--- config.mk ---
export PLATFORM = asap7
export DESIGN_NAME = sync_fifo_flags
export DESIGN_NICKNAME = d
export VERILOG_FILES = /design/src/rtl/fifo_pkg.sv /design/src/rtl/sfifo_mem.sv /design/src/rtl/sync_fifo_flags.sv
export SDC_FILE = /design/constraint.sdc
export NUM_CORES = 1
export LEC_CHECK = 0
export BUFFER_PORTS_ARGS = -buffer_cell BUFx2_ASAP7_75t_R
export CAP_MARGIN = 20
export CORE_MARGIN = 1
export CORE_UTILIZATION = 34
export CORNER = BC
export CTS_CLUSTER_SIZE = 30
export DETAILED_ROUTE_END_ITERATION = 12
export GPL_ROUTABILITY_DRIVEN = 0
export PLACE_DENSITY_LB_ADDON = 0.1
export SLEW_MARGIN = 10
export SYNTH_ARGS = -nofsm -noshare
export SYNTH_HDL_FRONTEND = slang
export SYNTH_SLANG_ARGS = --single-unit
--- constraint.sdc ---
# times in ps, capacitances in fF
create_clock -name clk -period 370 [get_ports clk]
set_input_delay 18.5 -clock clk [delete_from_list [all_inputs] [get_ports clk]]
set_output_delay 18.5 -clock clk [all_outputs]
set_load 5 [all_outputs]
--- src/rtl/fifo_pkg.sv ---
// Shared sizing helpers, default configuration and threshold legality check
// for the single-clock flagged FIFO.
package fifo_pkg;

   localparam int DEF_DATAWIDTH    = 8;
   localparam int DEF_ADDR_WIDTH   = 3;
   localparam int DEF_AFULL_LEVEL  = 6;
   localparam int DEF_AEMPTY_LEVEL = 1;

   function automatic int fifo_depth(input int aw);
      return 1 << aw;
   endfunction

   // One extra pointer bit distinguishes full from empty.
   function automatic int count_width(input int aw);
      return aw + 1;
   endfunction

   function automatic bit levels_legal(input int aw, input int afull, input int aempty);
      return (afull >= 1) && (afull <= fifo_depth(aw)) &&
             (aempty >= 0) && (aempty < fifo_depth(aw));
   endfunction

endpackage

--- src/rtl/sfifo_mem.sv ---
// Single-clock FIFO storage: one write port, read port registered by default or
// combinational (first-word-fall-through) when SYNC_FIFO_FWFT_EN is defined.
module sfifo_mem #(
   parameter int datawidth  = 8,
   parameter int addr_width = 3
) (
   input  logic                  clk,
   input  logic                  rst,
   input  logic                  we,
   input  logic [addr_width-1:0] waddr,
   input  logic [datawidth-1:0]  wdata,
   input  logic                  re,
   input  logic [addr_width-1:0] raddr,
   output logic [datawidth-1:0]  rdata
);

   // Contents are intentionally never reset.
   logic [datawidth-1:0] mem [1<<addr_width];

   always_ff @(posedge clk) begin
      if (we) mem[waddr] <= wdata;
   end

`ifdef SYNC_FIFO_FWFT_EN
   assign rdata = mem[raddr];

   logic unused;
   assign unused = rst | re;
`else
   always_ff @(posedge clk) begin
      if (rst)     rdata <= '0;
      else if (re) rdata <= mem[raddr];
   end
`endif

endmodule

--- src/rtl/sync_fifo_flags.sv ---
// Single-clock FIFO with occupancy count, almost flags, sticky error flags and flush.
// Define SYNC_FIFO_FWFT_EN for first-word-fall-through read timing.
module sync_fifo_flags
   import fifo_pkg::*;
#(
   parameter int datawidth    = DEF_DATAWIDTH,
   parameter int addr_width   = DEF_ADDR_WIDTH,
   parameter int afull_level  = DEF_AFULL_LEVEL,
   parameter int aempty_level = DEF_AEMPTY_LEVEL
) (
   input  logic                 clk,
   input  logic                 rst,
   input  logic                 flush,
   input  logic [datawidth-1:0] wdata,
   input  logic                 winc,
   input  logic                 rinc,
   output logic [datawidth-1:0] rdata,
   output logic                 wfull,
   output logic                 rempty,
   output logic                 almost_full,
   output logic                 almost_empty,
   output logic [addr_width:0]  count,
   output logic                 overflow,
   output logic                 underflow
);

   localparam int DEPTH = fifo_depth(addr_width);
   localparam int CW    = count_width(addr_width);

   if (!levels_legal(addr_width, afull_level, aempty_level)) begin : g_bad_cfg
      $error("sync_fifo_flags: afull_level/aempty_level outside legal range");
   end

   logic [CW-1:0] wptr, rptr;
   logic          w_acc, r_acc;

   // Pointers wrap modulo 2*DEPTH, so the plain difference is the occupancy.
   assign count        = wptr - rptr;
   assign wfull        = (count == CW'(DEPTH));
   assign rempty       = (count == '0);
   assign almost_full  = (count >= CW'(afull_level));
   assign almost_empty = (count <= CW'(aempty_level));

   // Gating uses this cycle's flags; flush and rst suppress both ports.
   assign w_acc = winc & ~wfull  & ~flush & ~rst;
   assign r_acc = rinc & ~rempty & ~flush & ~rst;

   always_ff @(posedge clk) begin
      if (rst) begin
         wptr      <= '0;
         rptr      <= '0;
         overflow  <= 1'b0;
         underflow <= 1'b0;
      end else if (flush) begin
         wptr <= '0;
         rptr <= '0;
      end else begin
         if (w_acc) wptr <= wptr + 1'b1;
         if (r_acc) rptr <= rptr + 1'b1;
         if (winc & wfull)  overflow  <= 1'b1;
         if (rinc & rempty) underflow <= 1'b1;
      end
   end

   sfifo_mem #(
      .datawidth  (datawidth),
      .addr_width (addr_width)
   ) u_mem (
      .clk   (clk),
      .rst   (rst),
      .we    (w_acc),
      .waddr (wptr[addr_width-1:0]),
      .wdata (wdata),
      .re    (r_acc),
      .raddr (rptr[addr_width-1:0]),
      .rdata (rdata)
   );

endmodule

--- asap7_excerpts/config.mk ---
# Some lines of asap7/config.mk
# A value set with ?= is a default, which the design's own settings replace.
export DONT_USE_CELLS          = *x1p*_ASAP7* *xp*_ASAP7*
export DONT_USE_CELLS          += SDF* ICG*
export PLACE_DENSITY ?= 0.60
export MIN_ROUTING_LAYER       ?= M2
export MIN_CLK_ROUTING_LAYER   ?= M4
export MAX_ROUTING_LAYER       ?= M7
--- asap7_excerpts/tech.lef ---
# Some lines of asap7/lef/asap7_tech_1x_201209.lef
LAYER M2
  TYPE ROUTING ;
  DIRECTION HORIZONTAL ;
  WIDTH 0.018 ;
  PITCH 0.045 0.036 ;
END M2
LAYER M3
  TYPE ROUTING ;
  DIRECTION VERTICAL ;
  PITCH 0.036 ;
  WIDTH 0.018 ;
END M3
LAYER M4
  TYPE ROUTING ;
  DIRECTION HORIZONTAL ;
  PITCH 0.048 ;
  WIDTH 0.024 ;
END M4
LAYER M5
  TYPE ROUTING ;
  DIRECTION VERTICAL ;
  PITCH 0.048 ;
  WIDTH 0.024 ;
END M5
LAYER M6
  TYPE ROUTING ;
  DIRECTION HORIZONTAL ;
  PITCH 0.064 ;
  WIDTH 0.032 ;
END M6
LAYER M7
  TYPE ROUTING ;
  DIRECTION VERTICAL ;
  PITCH 0.064 ;
  WIDTH 0.032 ;
  TYPE ROUTING ;
  DIRECTION VERTICAL ;
END M7
# Some lines of asap7/lef/asap7sc7p5t_28_R_1x_220121a.lef
SITE asap7sc7p5t
  CLASS CORE ;
  SIZE 0.054 BY 0.270 ;
END asap7sc7p5t
--- asap7_excerpts/setRC.tcl ---
# Some lines of asap7/setRC.tcl
# Resistance in kohm and capacitance in fF, per um of wire. Final timing uses extracted values instead.
set_layer_rc -layer M2 -resistance 4.62311E-02 -capacitance 1.84542E-01
set_layer_rc -layer M3 -resistance 3.63251E-02 -capacitance 1.53955E-01
set_layer_rc -layer M4 -resistance 2.03083E-02 -capacitance 1.89434E-01
set_layer_rc -layer M5 -resistance 1.93005E-02 -capacitance 1.71593E-01
set_layer_rc -layer M6 -resistance 1.18619E-02 -capacitance 1.76146E-01
set_layer_rc -layer M7 -resistance 1.25311E-02 -capacitance 1.47030E-01
set_wire_rc -signal -resistance 3.23151E-02 -capacitance 1.73323E-01
set_wire_rc -clock -resistance 5.13971E-02 -capacitance 1.44549E-01
--- asap7_excerpts/cells.lib ---
/* An excerpt, not the whole library; the values are those that the flow read. It holds, for a
   selection of cell families, the type with the most instances after synthesis of run 1. Some cells
   of the worst setup path after layout of run 1 are included. Some of that path's arcs have their
   delay table, with only the index points near the path's slews and loads. Of an arc's conditions,
   only those that set its delay on the path are kept. All files have the units and conditions of
   the first. Everything else is left out. */
/* asap7/lib/NLDM/asap7sc7p5t_INVBUF_RVT_FF_nldm_220122.lib.gz */
library (asap7sc7p5t_INVBUF_RVT_FF_nldm_211120) {
  delay_model : table_lookup;
  capacitive_load_unit (1,ff);
  leakage_power_unit : "1pW";
  time_unit : "1ps";
  voltage_unit : "1V";
  input_threshold_pct_fall : 50;
  input_threshold_pct_rise : 50;
  nom_temperature : 0;
  nom_voltage : 0.77;
  output_threshold_pct_fall : 50;
  output_threshold_pct_rise : 50;
  slew_lower_threshold_pct_fall : 10;
  slew_lower_threshold_pct_rise : 10;
  slew_upper_threshold_pct_fall : 90;
  slew_upper_threshold_pct_rise : 90;
  operating_conditions (PVT_0P77V_0C) {
    process : 1;
    temperature : 0;
    voltage : 0.77;
  }
  lu_table_template (delay_template_7x7_x1) {
    variable_1 : input_net_transition;
    variable_2 : total_output_net_capacitance;
  }
  cell (INVx1_ASAP7_75t_R) {
    area : 0.04374;
    leakage_power () {
      value : 32.6162;
    }
    pin (Y) {
      direction : output;
      function : "!A";
    }
    pin (A) {
      direction : input;
      capacitance : 0.683716;
      rise_capacitance : 0.683678;
      fall_capacitance : 0.683716;
    }
  }
  cell (INVx3_ASAP7_75t_R) {
    area : 0.0729;
    pin (Y) {
      direction : output;
      function : "!A";
      timing () {
        related_pin : "A";
        timing_sense : negative_unate;
        timing_type : combinational;
        cell_fall (delay_template_7x7_x1) {
          index_1 ("40, 80");
          index_2 ("1.44, 2.88, 5.76");
          values ( \
            "7.5174, 10.3766, 14.8628", \
            "9.16174, 12.9761, 18.9832" \
          );
        }
      }
    }
    pin (A) {
      direction : input;
      capacitance : 1.95945;
      rise_capacitance : 1.95867;
      fall_capacitance : 1.95945;
    }
  }
}
/* asap7/lib/NLDM/asap7sc7p5t_OA_RVT_FF_nldm_211120.lib.gz */
library (asap7sc7p5t_OA_RVT_FF_nldm_211120) {
  lu_table_template (delay_template_7x7_x1) {
    variable_1 : input_net_transition;
    variable_2 : total_output_net_capacitance;
  }
  cell (OA211x2_ASAP7_75t_R) {
    area : 0.11664;
    pin (Y) {
      direction : output;
      function : "(A1 * B * C) + (A2 * B * C)";
      timing () {
        related_pin : "A1";
        timing_sense : positive_unate;
        timing_type : combinational;
        cell_fall (delay_template_7x7_x1) {
          index_1 ("5, 10, 20");
          index_2 ("1.44, 2.88, 5.76");
          values ( \
            "22.3442, 25.1284, 29.6738", \
            "23.382, 26.1797, 30.7215", \
            "25.5373, 28.3181, 32.8476" \
          );
        }
      }
    }
    pin (A1) {
      direction : input;
      capacitance : 0.541166;
      rise_capacitance : 0.536639;
      fall_capacitance : 0.541166;
    }
    pin (A2) {
      direction : input;
      capacitance : 0.570419;
      rise_capacitance : 0.570067;
      fall_capacitance : 0.570419;
    }
    pin (B) {
      direction : input;
      capacitance : 0.437017;
      rise_capacitance : 0.437017;
      fall_capacitance : 0.430291;
    }
    pin (C) {
      direction : input;
      capacitance : 0.447261;
      rise_capacitance : 0.447261;
      fall_capacitance : 0.439142;
    }
  }
}
/* asap7/lib/NLDM/asap7sc7p5t_SIMPLE_RVT_FF_nldm_211120.lib.gz */
library (asap7sc7p5t_SIMPLE_RVT_FF_nldm_250407) {
  lu_table_template (delay_template_7x7) {
    variable_1 : input_net_transition;
    variable_2 : total_output_net_capacitance;
  }
  cell (AND3x1_ASAP7_75t_R) {
    area : 0.08748;
    cell_leakage_power : 64.4823;
    leakage_power () {
      value : 64.4823;
    }
    pin (Y) {
      direction : output;
      function : "(A * B * C)";
    }
    pin (A) {
      direction : input;
      capacitance : 0.653322;
      rise_capacitance : 0.652422;
      fall_capacitance : 0.653322;
    }
    pin (B) {
      direction : input;
      capacitance : 0.612447;
      rise_capacitance : 0.612447;
      fall_capacitance : 0.601276;
    }
    pin (C) {
      direction : input;
      capacitance : 0.645417;
      rise_capacitance : 0.645417;
      fall_capacitance : 0.633478;
    }
  }
  cell (FAx1_ASAP7_75t_R) {
    area : 0.20412;
    pin (CON) {
      direction : output;
      function : "(!A * !B) + (!A * !CI) + (!B * !CI)";
      timing () {
        related_pin : "B";
        timing_sense : negative_unate;
        timing_type : combinational;
        when : "(!A * CI)";
        cell_rise (delay_template_7x7) {
          index_1 ("20, 40");
          index_2 ("1.44, 2.88, 5.76");
          values ( \
            "23.1567, 30.7468, 45.6211", \
            "29.095, 36.9912, 51.918" \
          );
        }
      }
    }
    pin (SN) {
      direction : output;
      function : "(A * B * !CI) + (A * !B * CI) + (!A * B * CI) + (!A * !B * !CI)";
    }
    pin (A) {
      direction : input;
      capacitance : 2.04328;
      rise_capacitance : 2.04328;
      fall_capacitance : 2.0414;
    }
    pin (B) {
      direction : input;
      capacitance : 2.24198;
      rise_capacitance : 2.23871;
      fall_capacitance : 2.24198;
    }
    pin (CI) {
      direction : input;
      capacitance : 1.65129;
      rise_capacitance : 1.64904;
      fall_capacitance : 1.65129;
    }
  }
  cell (XNOR2x1_ASAP7_75t_R) {
    area : 0.17496;
    pin (Y) {
      direction : output;
      function : "(A * B) + (!A * !B)";
      timing () {
        related_pin : "B";
        timing_sense : positive_unate;
        timing_type : combinational;
        when : "A";
        cell_rise (delay_template_7x7) {
          index_1 ("10, 20, 40");
          index_2 ("0.72, 1.44");
          values ( \
            "15.2475, 16.6891", \
            "16.9695, 18.4264", \
            "19.5197, 21.0044" \
          );
        }
      }
    }
    pin (A) {
      direction : input;
      capacitance : 1.68122;
      rise_capacitance : 1.63658;
      fall_capacitance : 1.68122;
    }
    pin (B) {
      direction : input;
      capacitance : 1.69924;
      rise_capacitance : 1.68495;
      fall_capacitance : 1.69924;
    }
  }
}
/* asap7/lib/NLDM/asap7sc7p5t_SEQ_RVT_FF_nldm_220123.lib */
library (asap7sc7p5t_SEQ_RVT_FF_nldm_220123) {
  lu_table_template (delay_template_7x7) {
    variable_1 : input_net_transition;
    variable_2 : total_output_net_capacitance;
  }
  cell (DFFHQNx1_ASAP7_75t_R) {
    area : 0.2916;
    leakage_power () {
      value : 150.698;
    }
    pin (QN) {
      direction : output;
      function : "IQN";
      timing () {
        related_pin : "CLK";
        timing_sense : non_unate;
        timing_type : rising_edge;
        cell_rise (delay_template_7x7) {
          index_1 ("10, 20");
          index_2 ("5.76, 11.52");
          values ( \
            "53.2093, 69.1807", \
            "55.7888, 71.7458" \
          );
        }
      }
    }
    pin (CLK) {
      direction : input;
      capacitance : 0.52201;
      rise_capacitance : 0.517449;
      fall_capacitance : 0.52201;
    }
    pin (D) {
      direction : input;
      capacitance : 0.62135;
      rise_capacitance : 0.62135;
      fall_capacitance : 0.619256;
    }
    ff (IQN,IQNN) {
      clocked_on : "CLK";
      next_state : "!D";
    }
  }
}
Word level (Yosys, flattened, before mapping). Memory sizes are Yosys's and may differ from the RTL's. A register that Yosys moved wholly into a read port is not among the register bits. Index checks and enable logic that the tools add are counted.

Memories kept: 1. Register bits after elaboration: 10. Logic and storage cells: 29. Memory bits (writable): 64. Input port bits: 13. Output and inout port bits: 18.

Equality and inequality tests: 1. $add $sub $neg: 3. Reductions and logical operators: 4. Bitwise logic cells: 12. Multiplexer cells: 2. Magnitude comparators: 2.

Memory list: u_mem.mem (words 8, bits a word 8, read ports 1, clocked after Yosys merged registers in 1, write ports 1, line sfifo_mem.sv:18) `logic [datawidth-1:0] mem [1<<addr_width];`.

Operators by type and width (count): adder 4 x 1 -> 4 bit (second input constant) (2); bitwise AND 1 bit (8); equality test 4 bit (second input constant) (1); >= comparator 4 x 3 -> 1 bit (second input constant) (1); less-or-equal comparator 4 x 1 -> 1 bit (second input constant) (1); zero test 4 bit (1); inverter 1 bit (4); AND reduction 2 bit (2); subtractor 4 bit (1); two-way mux 1 bit (2); OR reduction 2 bit (1).

Depth between registers and ports, before layout. Gate-level depths: netlist of run 1.

Word-level depth: 8. Mapped depth: 12. Depth with buffers taken out: 9.

Cells and area by module. A second synthesis of run 1 with hierarchy kept.

Cells, all modules: 433. Area, all modules: 58.787 µm².

Modules (own cells, without submodules): sfifo_mem (sequential area each 20.995 µm², instances 1, cells each 350, area each 48.362 µm²); sync_fifo_flags (sequential area each 2.916 µm², instances 1, cells each 83, area each 10.425 µm²).

Worst setup path after synthesis of run 1. Ideal clock, no wire load.

Path kind: reg2reg. Start point: register rptr[0]. End point: memory u_mem.mem[6][3]. Setup slack: 65.7 ps. Stages on the path, launching flop included: 13. Data required time: 354.9 ps. Period minus slack after synthesis: 304.3 ps. Arrival time: 289.2 ps. Path buffers: 3. Setup time: 15.1 ps. Cell sequence: DFFHQNx1 -> INVx1 -> BUFx2 -> BUFx2 -> NAND2x1 -> FAx1 -> XNOR2x1 -> XNOR2x2 -> OA211x2 -> OA31x2 -> BUFx6f -> AND3x1 -> AO21x2.

Cells in the longest elaborated chain, start to end: 8.

Ends and longest elaborated chain: start, declared (line sync_fifo_flags.sv:34) `logic [CW-1:0] wptr, rptr;`; start signal, assigned (line sync_fifo_flags.sv:59) `if (r_acc) rptr <= rptr + 1'b1;`; subtractor 4 bit (line sync_fifo_flags.sv:38) `assign count = wptr - rptr;`; named net count[2] (line sync_fifo_flags.sv:22) `output logic [addr_width:0] count,`; equality test 4 bit (line sync_fifo_flags.sv:39) `assign wfull = (count == CW'(DEPTH));`; inverter 1 bit (line sync_fifo_flags.sv:45) `assign w_acc = winc & ~wfull & ~flush & ~rst;`; bitwise AND 1 bit (3 in a row) (line sync_fifo_flags.sv:45); two-way mux 1 bit (line sfifo_mem.sv:21) `if (we) mem[waddr] <= wdata;`; two-way mux 1 bit (implied by the code) (line sfifo_mem.sv:21); end, declared (line sfifo_mem.sv:18).

The timed path passes the listed nets, and every way through them passes these cells.

Worst setup path after layout of run 1.
Start point: register wptr[1]. End point: memory u_mem.mem[2][5].

Cells in the longest elaborated chain, start to end: 8.

Ends and longest elaborated chain: start, declared (line sync_fifo_flags.sv:34); start signal, assigned (line sync_fifo_flags.sv:58) `if (w_acc) wptr <= wptr + 1'b1;`; subtractor 4 bit (line sync_fifo_flags.sv:38); equality test 4 bit (line sync_fifo_flags.sv:39); inverter 1 bit (line sync_fifo_flags.sv:45); bitwise AND 1 bit (3 in a row) (line sync_fifo_flags.sv:45); two-way mux 1 bit (line sfifo_mem.sv:21); two-way mux 1 bit (implied by the code) (line sfifo_mem.sv:21).

Parallel ways exist; a longest one is shown, timed or not.

Cells and area after synthesis of run 1, for the excerpt's cell types.
Cells by type: DFFHQNx1 (count 82, area 23.911 µm²); INVx1 (count 82, area 3.587 µm²); AND3x1 (count 77, area 6.736 µm²); OA211x2 (count 35, area 4.082 µm²); FAx1 (count 1, area 0.204 µm²); XNOR2x1 (count 1, area 0.175 µm²); INVx3 (count 1, area 0.073 µm²); types not in the excerpt (27) (count 232, area 22.978 µm²); all cells (count 511, area 61.746 µm²).

Cell delays on the worst setup path of the routed design of run 1. With extracted wires. A load is pins plus wire; the timer also models wire resistance, so a delay can differ from the table's value at that load.

Path kind: reg2reg. Launch clock arrival: 47.6 ps.

Arcs: DFFHQNx1 (timing arc CLK->QN, transitions rise->rise, input wire delay 0.0 ps, slew at the input 18.9 ps, load capacitance 8.57 fF, arc delay 62.9 ps, output arrival 110.5 ps); INVx3 (timing arc A->Y, transitions rise->fall, input wire delay 1.0 ps, slew at the input 60.3 ps, load capacitance 5.14 fF, arc delay 15.7 ps, output arrival 127.2 ps); FAx1 (timing arc B->CON, transitions fall->rise, input wire delay 0.3 ps, slew at the input 21.5 ps, load capacitance 1.74 fF, arc delay 25.2 ps, output arrival 152.6 ps); XNOR2x1 (timing arc B->Y, transitions rise->rise, input wire delay 0.1 ps, slew at the input 35.5 ps, load capacitance 1.17 fF, arc delay 19.8 ps, output arrival 172.5 ps); XNOR2x2 (timing arc B->Y, transitions rise->fall, input wire delay 0.1 ps, slew at the input 20.8 ps, load capacitance 4.49 fF, arc delay 32.6 ps, output arrival 205.3 ps); OA211x2 (timing arc A1->Y, transitions fall->fall, input wire delay 0.1 ps, slew at the input 17.6 ps, load capacitance 2.04 fF, arc delay 26.1 ps, output arrival 231.5 ps); OA31x2 (timing arc A1->Y, transitions fall->fall, input wire delay 0.3 ps, slew at the input 13.7 ps, load capacitance 23.38 fF, arc delay 40.4 ps, output arrival 272.2 ps); NAND2x1 (timing arc A->Y, transitions fall->rise, input wire delay 9.5 ps, slew at the input 75.7 ps, load capacitance 6.86 fF, arc delay 46.8 ps, output arrival 328.5 ps); AO21x2 (timing arc A2->Y, transitions rise->rise, input wire delay 0.4 ps, slew at the input 59.4 ps, load capacitance 0.75 fF, arc delay 24.0 ps, output arrival 353.0 ps).

Arrival time: 353.0 ps. Data required time: 410.3 ps. Setup slack: 57.3 ps.

==> run summary, run 1 <==
die area: 240 um^2
Worst-Margin Slew: 122 ps
Critical Path RT: 410 ps
Critical Path AT: 353 ps
DR DRC count: 0
DRT Pass-1 Iters: 3
M3 wire length: 648 um
setup violators final: 0
PwrDens: 9770 nW/um^2
Post-CTS Setup Bufs: 0
syn_nets: 525
Crit Path Class: reg -> reg
Tcrit/Tclk final: 84.5%
chip width: 15.5 um
WL M2: 634 um
RSZ-0062 raised after global routing: no
vias in the first global route: 3953
Synth top area share: 38.7%
Hold Startpoint: wdata[5]
Placed Cells: 610
Initial Util: 34.7%
Yosys top cell by area: DFFHQNx1
post-route ant nets: 0
Fmax: 3.20 GHz
reg2reg end: u_mem.mem[2][5]
ant diodes: 0
Setup TNS: 0 ps
Overall Global Routing Usage: 7.13%
design area: 67.0 um^2
worst skew pair latency: 49 ps
Slew HR: 62.0%
CP Capture Type: flop
hold path cells: 3
Fin Clk Skew: 3.11 ps
Post-DP Area: 64.3 um^2
Remaining Overflow, GRT: 0
top cells by area, synth: DFFHQNx1 39%, AND3x1 11%, NAND2x1 6.7%, OA211x2 6.6%, AO21x1 6.5%
asr flop ratio synth: 0%
die height: 15.5 um
row count: 49
Layout Nets: 550
Setup crit start kind: flop
PortBufs: 30
Hold EP: u_mem.mem[1][5]
Worst R2R Path Depth: 8
Hold WC Path Type: in -> reg
syn_area_per_cell: 0.121 um^2
area grow syn2layout: 8.50%
IO Pins: 31
post-synthesis register bit count: 82
Max VDD drop: 2.45 mV
DR WL M4: 94 um
1st-iter DRT viols: 90
HPWL Detailed: 922 um
Via density: 6.83
synth unique cells: 34
# fillers: 935
Final Max Slew Viols: 0
Worst R2R Setup Slack: 57 ps
core region area: 178 um^2
leakage power: 0.0452 uW
CTS tree: built
Main synth FF type: DFFHQNx1
DP Worst Slack: 59.0 ps
DR vias: 4356
clock buffer depth: 2
Worst Slack Setup Final: 57.3 ps
max cap viols: 0
peak fanout along the critical path: 27
Worst-path clk slew: 19 ps
top cells by count, synth: 82 x DFFHQNx1, 82 x INVx1, 77 x AND3x1
RR Startpoint: wptr[1]
largest net degree at the start of global routing: 54
first-pass GRT wire length: 2.12 mm
Root Buffer: BUFx4
WL per Instance: 2.20 um
Synthesis Warnings: 1
Final Hold Viols: 0
fin cells: 638
clk sinks: 82
fin crit period: 313 ps
TritonCTS Buffers: 9
Routed WL: 1.41 mm
area of the mapped netlist: 61.7 um^2
status: finished, final reports clean
H-tree Lvls: 3
Setup crit start: wptr[1]
Seq/Total Area, Yosys: 38.7%
Post-Syn Instances: 511
share of cells above drive strength 1: 30.9%
==> cells in the final DEF (no fill, tap or decap), types with 5 or more instances in the layout <==
cell type,synthesis,routed
AO21x1,46,46
AO21x2,29,29
NOR2x1,5,5
BUFx2,28,45
INVx1,82,82
AND3x1,77,77
OA211x2,35,35
AND2x2,8,8
BUFx3,1,7
NAND2x2,5,5
OR3x1,21,21
NAND2x1,47,47
BUFx4,0,9
DFFHQNx1,82,81
==> power by group <==
group / total, uW / switching, uW / internal, uW
sequential: 361 / 8.70 / 353
combinational: 66.0 / 29.0 / 37.0
clock: 227 / 118 / 109
==> worst max path at each step <==
stage | endpoint | cells past startpoint
floorplan | u_mem.mem[6][3] | 12
global placement | u_mem.mem[2][2] | 8
detailed placement | u_mem.mem[2][2] | 8
CTS | u_mem.mem[2][5] | 8
global route | u_mem.mem[2][5] | 8
finish | u_mem.mem[2][5] | 8
==> critical path: stages, from the launching register on <==
cell,delay (ps)
DFFHQNx1,63
INVx3,16
FAx1,25
XNOR2x1,20
XNOR2x2,33
OA211x2,26
OA31x2,40
NAND2x1,47
AO21x2,24
==> flip-flops by register name (all words and copies together) (netlist names) <==
| signal | flops |
|---|---|
| wptr | 4 |
| u_mem.mem | 64 |
| overflow | 1 |
| u_mem.rdata | 8 |
| rptr | 4 |
| underflow | 1 |
==> layout make-up <==
cell class	instances	area (um^2)	share of cell area [%]
clock buffer	14	1.65	2.46
clock inverter	1	0.0729	0.109
inverter	85	3.78	5.64
multi-input combinational	307	30.8	46.0
sequential	82	23.9	35.7
tap	98	2.86	4.27
timing repair buffer	51	3.89	5.81
==> repair_timing <==
action	4_1_cts	5_1_grt
hold endpoints to repair	28	5
gates resized for setup	0	0
hold buffers	10	3
==> metrics by stage <==
step	hold slack [ps]	utilization [%]	total power, uW
after floorplan	13.2	-	429
after global placement	28.8	36.2	437
after detailed placement	28.6	36.2	437
after CTS	0.193	37.5	656
after global routing	1.44	37.7	670
final	2.74	37.7	654
==> kinds of logic (layout without fill, tap and decap cells) <==
group,Yosys count,after routing,share of synthesized area (%)
xor+xnor,8,8,2.10
simple gates,173,173,25.3
flops,82,82,38.7
fa+ha+maj,1,1,0.331
buf+inv,122,151,11.4
compound gates,125,125,22.1
==> routing by layer <==
layer	GRT usage [%]	share of wire, %	vias up
M6	0	0	0
M5	2.27	1.9	0
M4	1.68	6.7	18
M1	-	-	1744
M3	13.5	46	209
M7	0	0	-
M2	17.4	45	2385
Power figures use the tool's default switching activity.
==> run 2, diff against run 1 <==
- clock period: 370 -> 322 ps (I/O delays scaled with it)
==> run 2 against run 1 <==
Against the previous run: sequential share of layout area down 0.31 points; first-iteration DRC count up 10%; clock power increased by 34%; sequential power up 15%; final area is 0.87% higher; hold slack gained 0.65 ps; die area did not move; fmax increased by 8.4%; highest routed layer unchanged; largest cell class unchanged; critical path type unchanged; critical path depth increased by 1.
==> run summary, run 2 (synthesized netlist as in run 1, its figures left out) <==
status: finished, final reports clean
Multi-input gate area: 30.8 um^2
post-route ant nets: 0
RR Startpoint: wptr[0]
setup violators final: 0
Remaining Overflow, GRT: 0
worst-path cell chain: NAND2x1 -> FAx1 -> XNOR2x1 -> XNOR2x2 -> OR2x2 -> OA31x2 -> BUFx6f -> NAND2x2 -> AO21x1
Worst-Margin Slew: 165 ps
hold path cells: 5
max FFs per register: 64
Hold Startpoint: rinc
largest net degree at the start of global routing: 68
Hold EP: underflow
Worst-path clk slew: 19 ps
clk sinks: 82
Fin Clk Skew: 3.96 ps
most frequent cells in the layout: 82 x INVx1, 81 x DFFHQNx1, 77 x AND3x1
Design Power: 795 uW
row count: 49
clock buffer depth: 2
RSZ-0062 raised after global routing: no
die height: 15.5 um
ant diodes: 0
register area: 23.9 um^2
H-tree Lvls: 3
worst skew pair latency: 49 ps
Final Max Slew Viols: 0
Max VDD drop: 3.51 mV
Critical Path RT: 362 ps
DR vias: 4289
peak fanout along the critical path: 40
chip width: 15.5 um
CTS tree: built
1st-iter DRT viols: 99
HPWL Detailed: 900 um
vias in the first global route: 3958
buffer and inverter count on the worst path: 1
TritonCTS Buffers: 9
Layout Nets: 552
largest registers: u_mem.mem: 64 flops, u_mem.rdata: 8 flops
post-cts sizing count: 0
Fmax: 3.47 GHz
WL M2: 626 um
Worst R2R Path Depth: 9
PortBufs: 30
Root Buffer: BUFx4
core region area: 178 um^2
max cap viols: 0
fin crit period: 289 ps
Tcrit/Tclk final: 89.6%
# fillers: 930
DR DRC count: 0
reg2reg end: u_mem.mem[3][1]
Final Hold Viols: 0
Overall Global Routing Usage: 7.02%
WL per Instance: 2.13 um
Setup TNS: 0 ps
CP Capture Type: flop
Via density: 6.69
Crit-path slowest cell: DFFHQNx1
max incr delay on CP: 51 ps
M3 wire length: 638 um
DP Worst Slack: 39.3 ps
register bank with the most flops: u_mem.mem
IO Pins: 31
Slew HR: 48.4%
Worst Slack Setup Final: 33.5 ps
Critical Path AT: 329 ps
Setup crit start kind: flop
most common library cell in the layout ignoring fill and taps: INVx1
Worst R2R Setup Slack: 33 ps
DRT Pass-1 Iters: 3
share of cells above drive strength 1: 31.3%
leakage power: 0.0458 uW
Routed WL: 1.36 mm
Initial Util: 34.7%
crit-path leading delay family: simple AND/OR/NAND/NOR gates
PwrDens: 11800 nW/um^2
die area: 240 um^2
DR WL M4: 76 um
Hold WC Path Type: in -> reg
area grow syn2layout: 9.45%
Crit Path Class: reg -> reg
first-pass GRT wire length: 2.10 mm
==> run 2: metrics by stage <==
stage	hold slack, ps	cells	utilization, %	area (um^2)
2_1_floorplan	10.8	511	-	61.7
3_3_place_gp	26.4	610	36.2	64.3
3_5_place_dp	26.4	610	36.2	64.3
4_1_cts	0.756	641	38.0	67.6
5_1_grt	0.271	641	38.0	67.6
6_report	3.40	641	38.0	67.6
==> run 2: timing repair <==
action | in CTS | in global routing
hold buffers | 15 | 0
setup buffers | 0 | 0
endpoints found under the hold margin | 74 | 0
==> run 2: worst min-delay path: cells and delay by family <==
kind	cells	cell delay [ps]
buffers and inverters	3	29
AO/OA/AOI/OAI	1	6
AND/OR/NAND/NOR	1	12
==> run 2: routing by layer <==
layer	part of all wire, %	track usage, %
M3	47	13.4
M7	0	0
M2	46	17.3
M6	0	0
M5	1.7	1.76
M4	5.6	1.70
==> run 2: cell type report <==
class | count | area share, %
clock buffers | 14 | 2.98
clock inverters | 2 | 0.216
inverters | 85 | 5.59
multi-input cells | 307 | 45.6
flip-flops and latches | 82 | 35.4
well taps | 98 | 4.23
repair buffers | 53 | 5.98
==> run 2: where the power goes <==
| group | internal, uW | leakage, uW | switching [uW] | total, uW |
|---|---|---|---|---|
| clock network | 164 | 0.00183 | 140 | 304 |
| logic | 43.1 | 0.0304 | 33.5 | 76.6 |
| registers | 405 | 0.0135 | 9.78 | 415 |
| total | 612 | 0.0458 | 183 | 795 |
==> run 2: worst max path at each step <==
stage	start	depth (start not counted)	to
3_5_place_dp	wptr[0]	8	u_mem.mem[0][6]
2_1_floorplan	rptr[0]	12	u_mem.mem[6][3]
3_3_place_gp	wptr[0]	8	u_mem.mem[0][6]
5_1_grt	wptr[0]	8	u_mem.mem[0][5]
4_1_cts	wptr[0]	8	u_mem.mem[0][6]
6_report	wptr[0]	9	u_mem.mem[3][1]
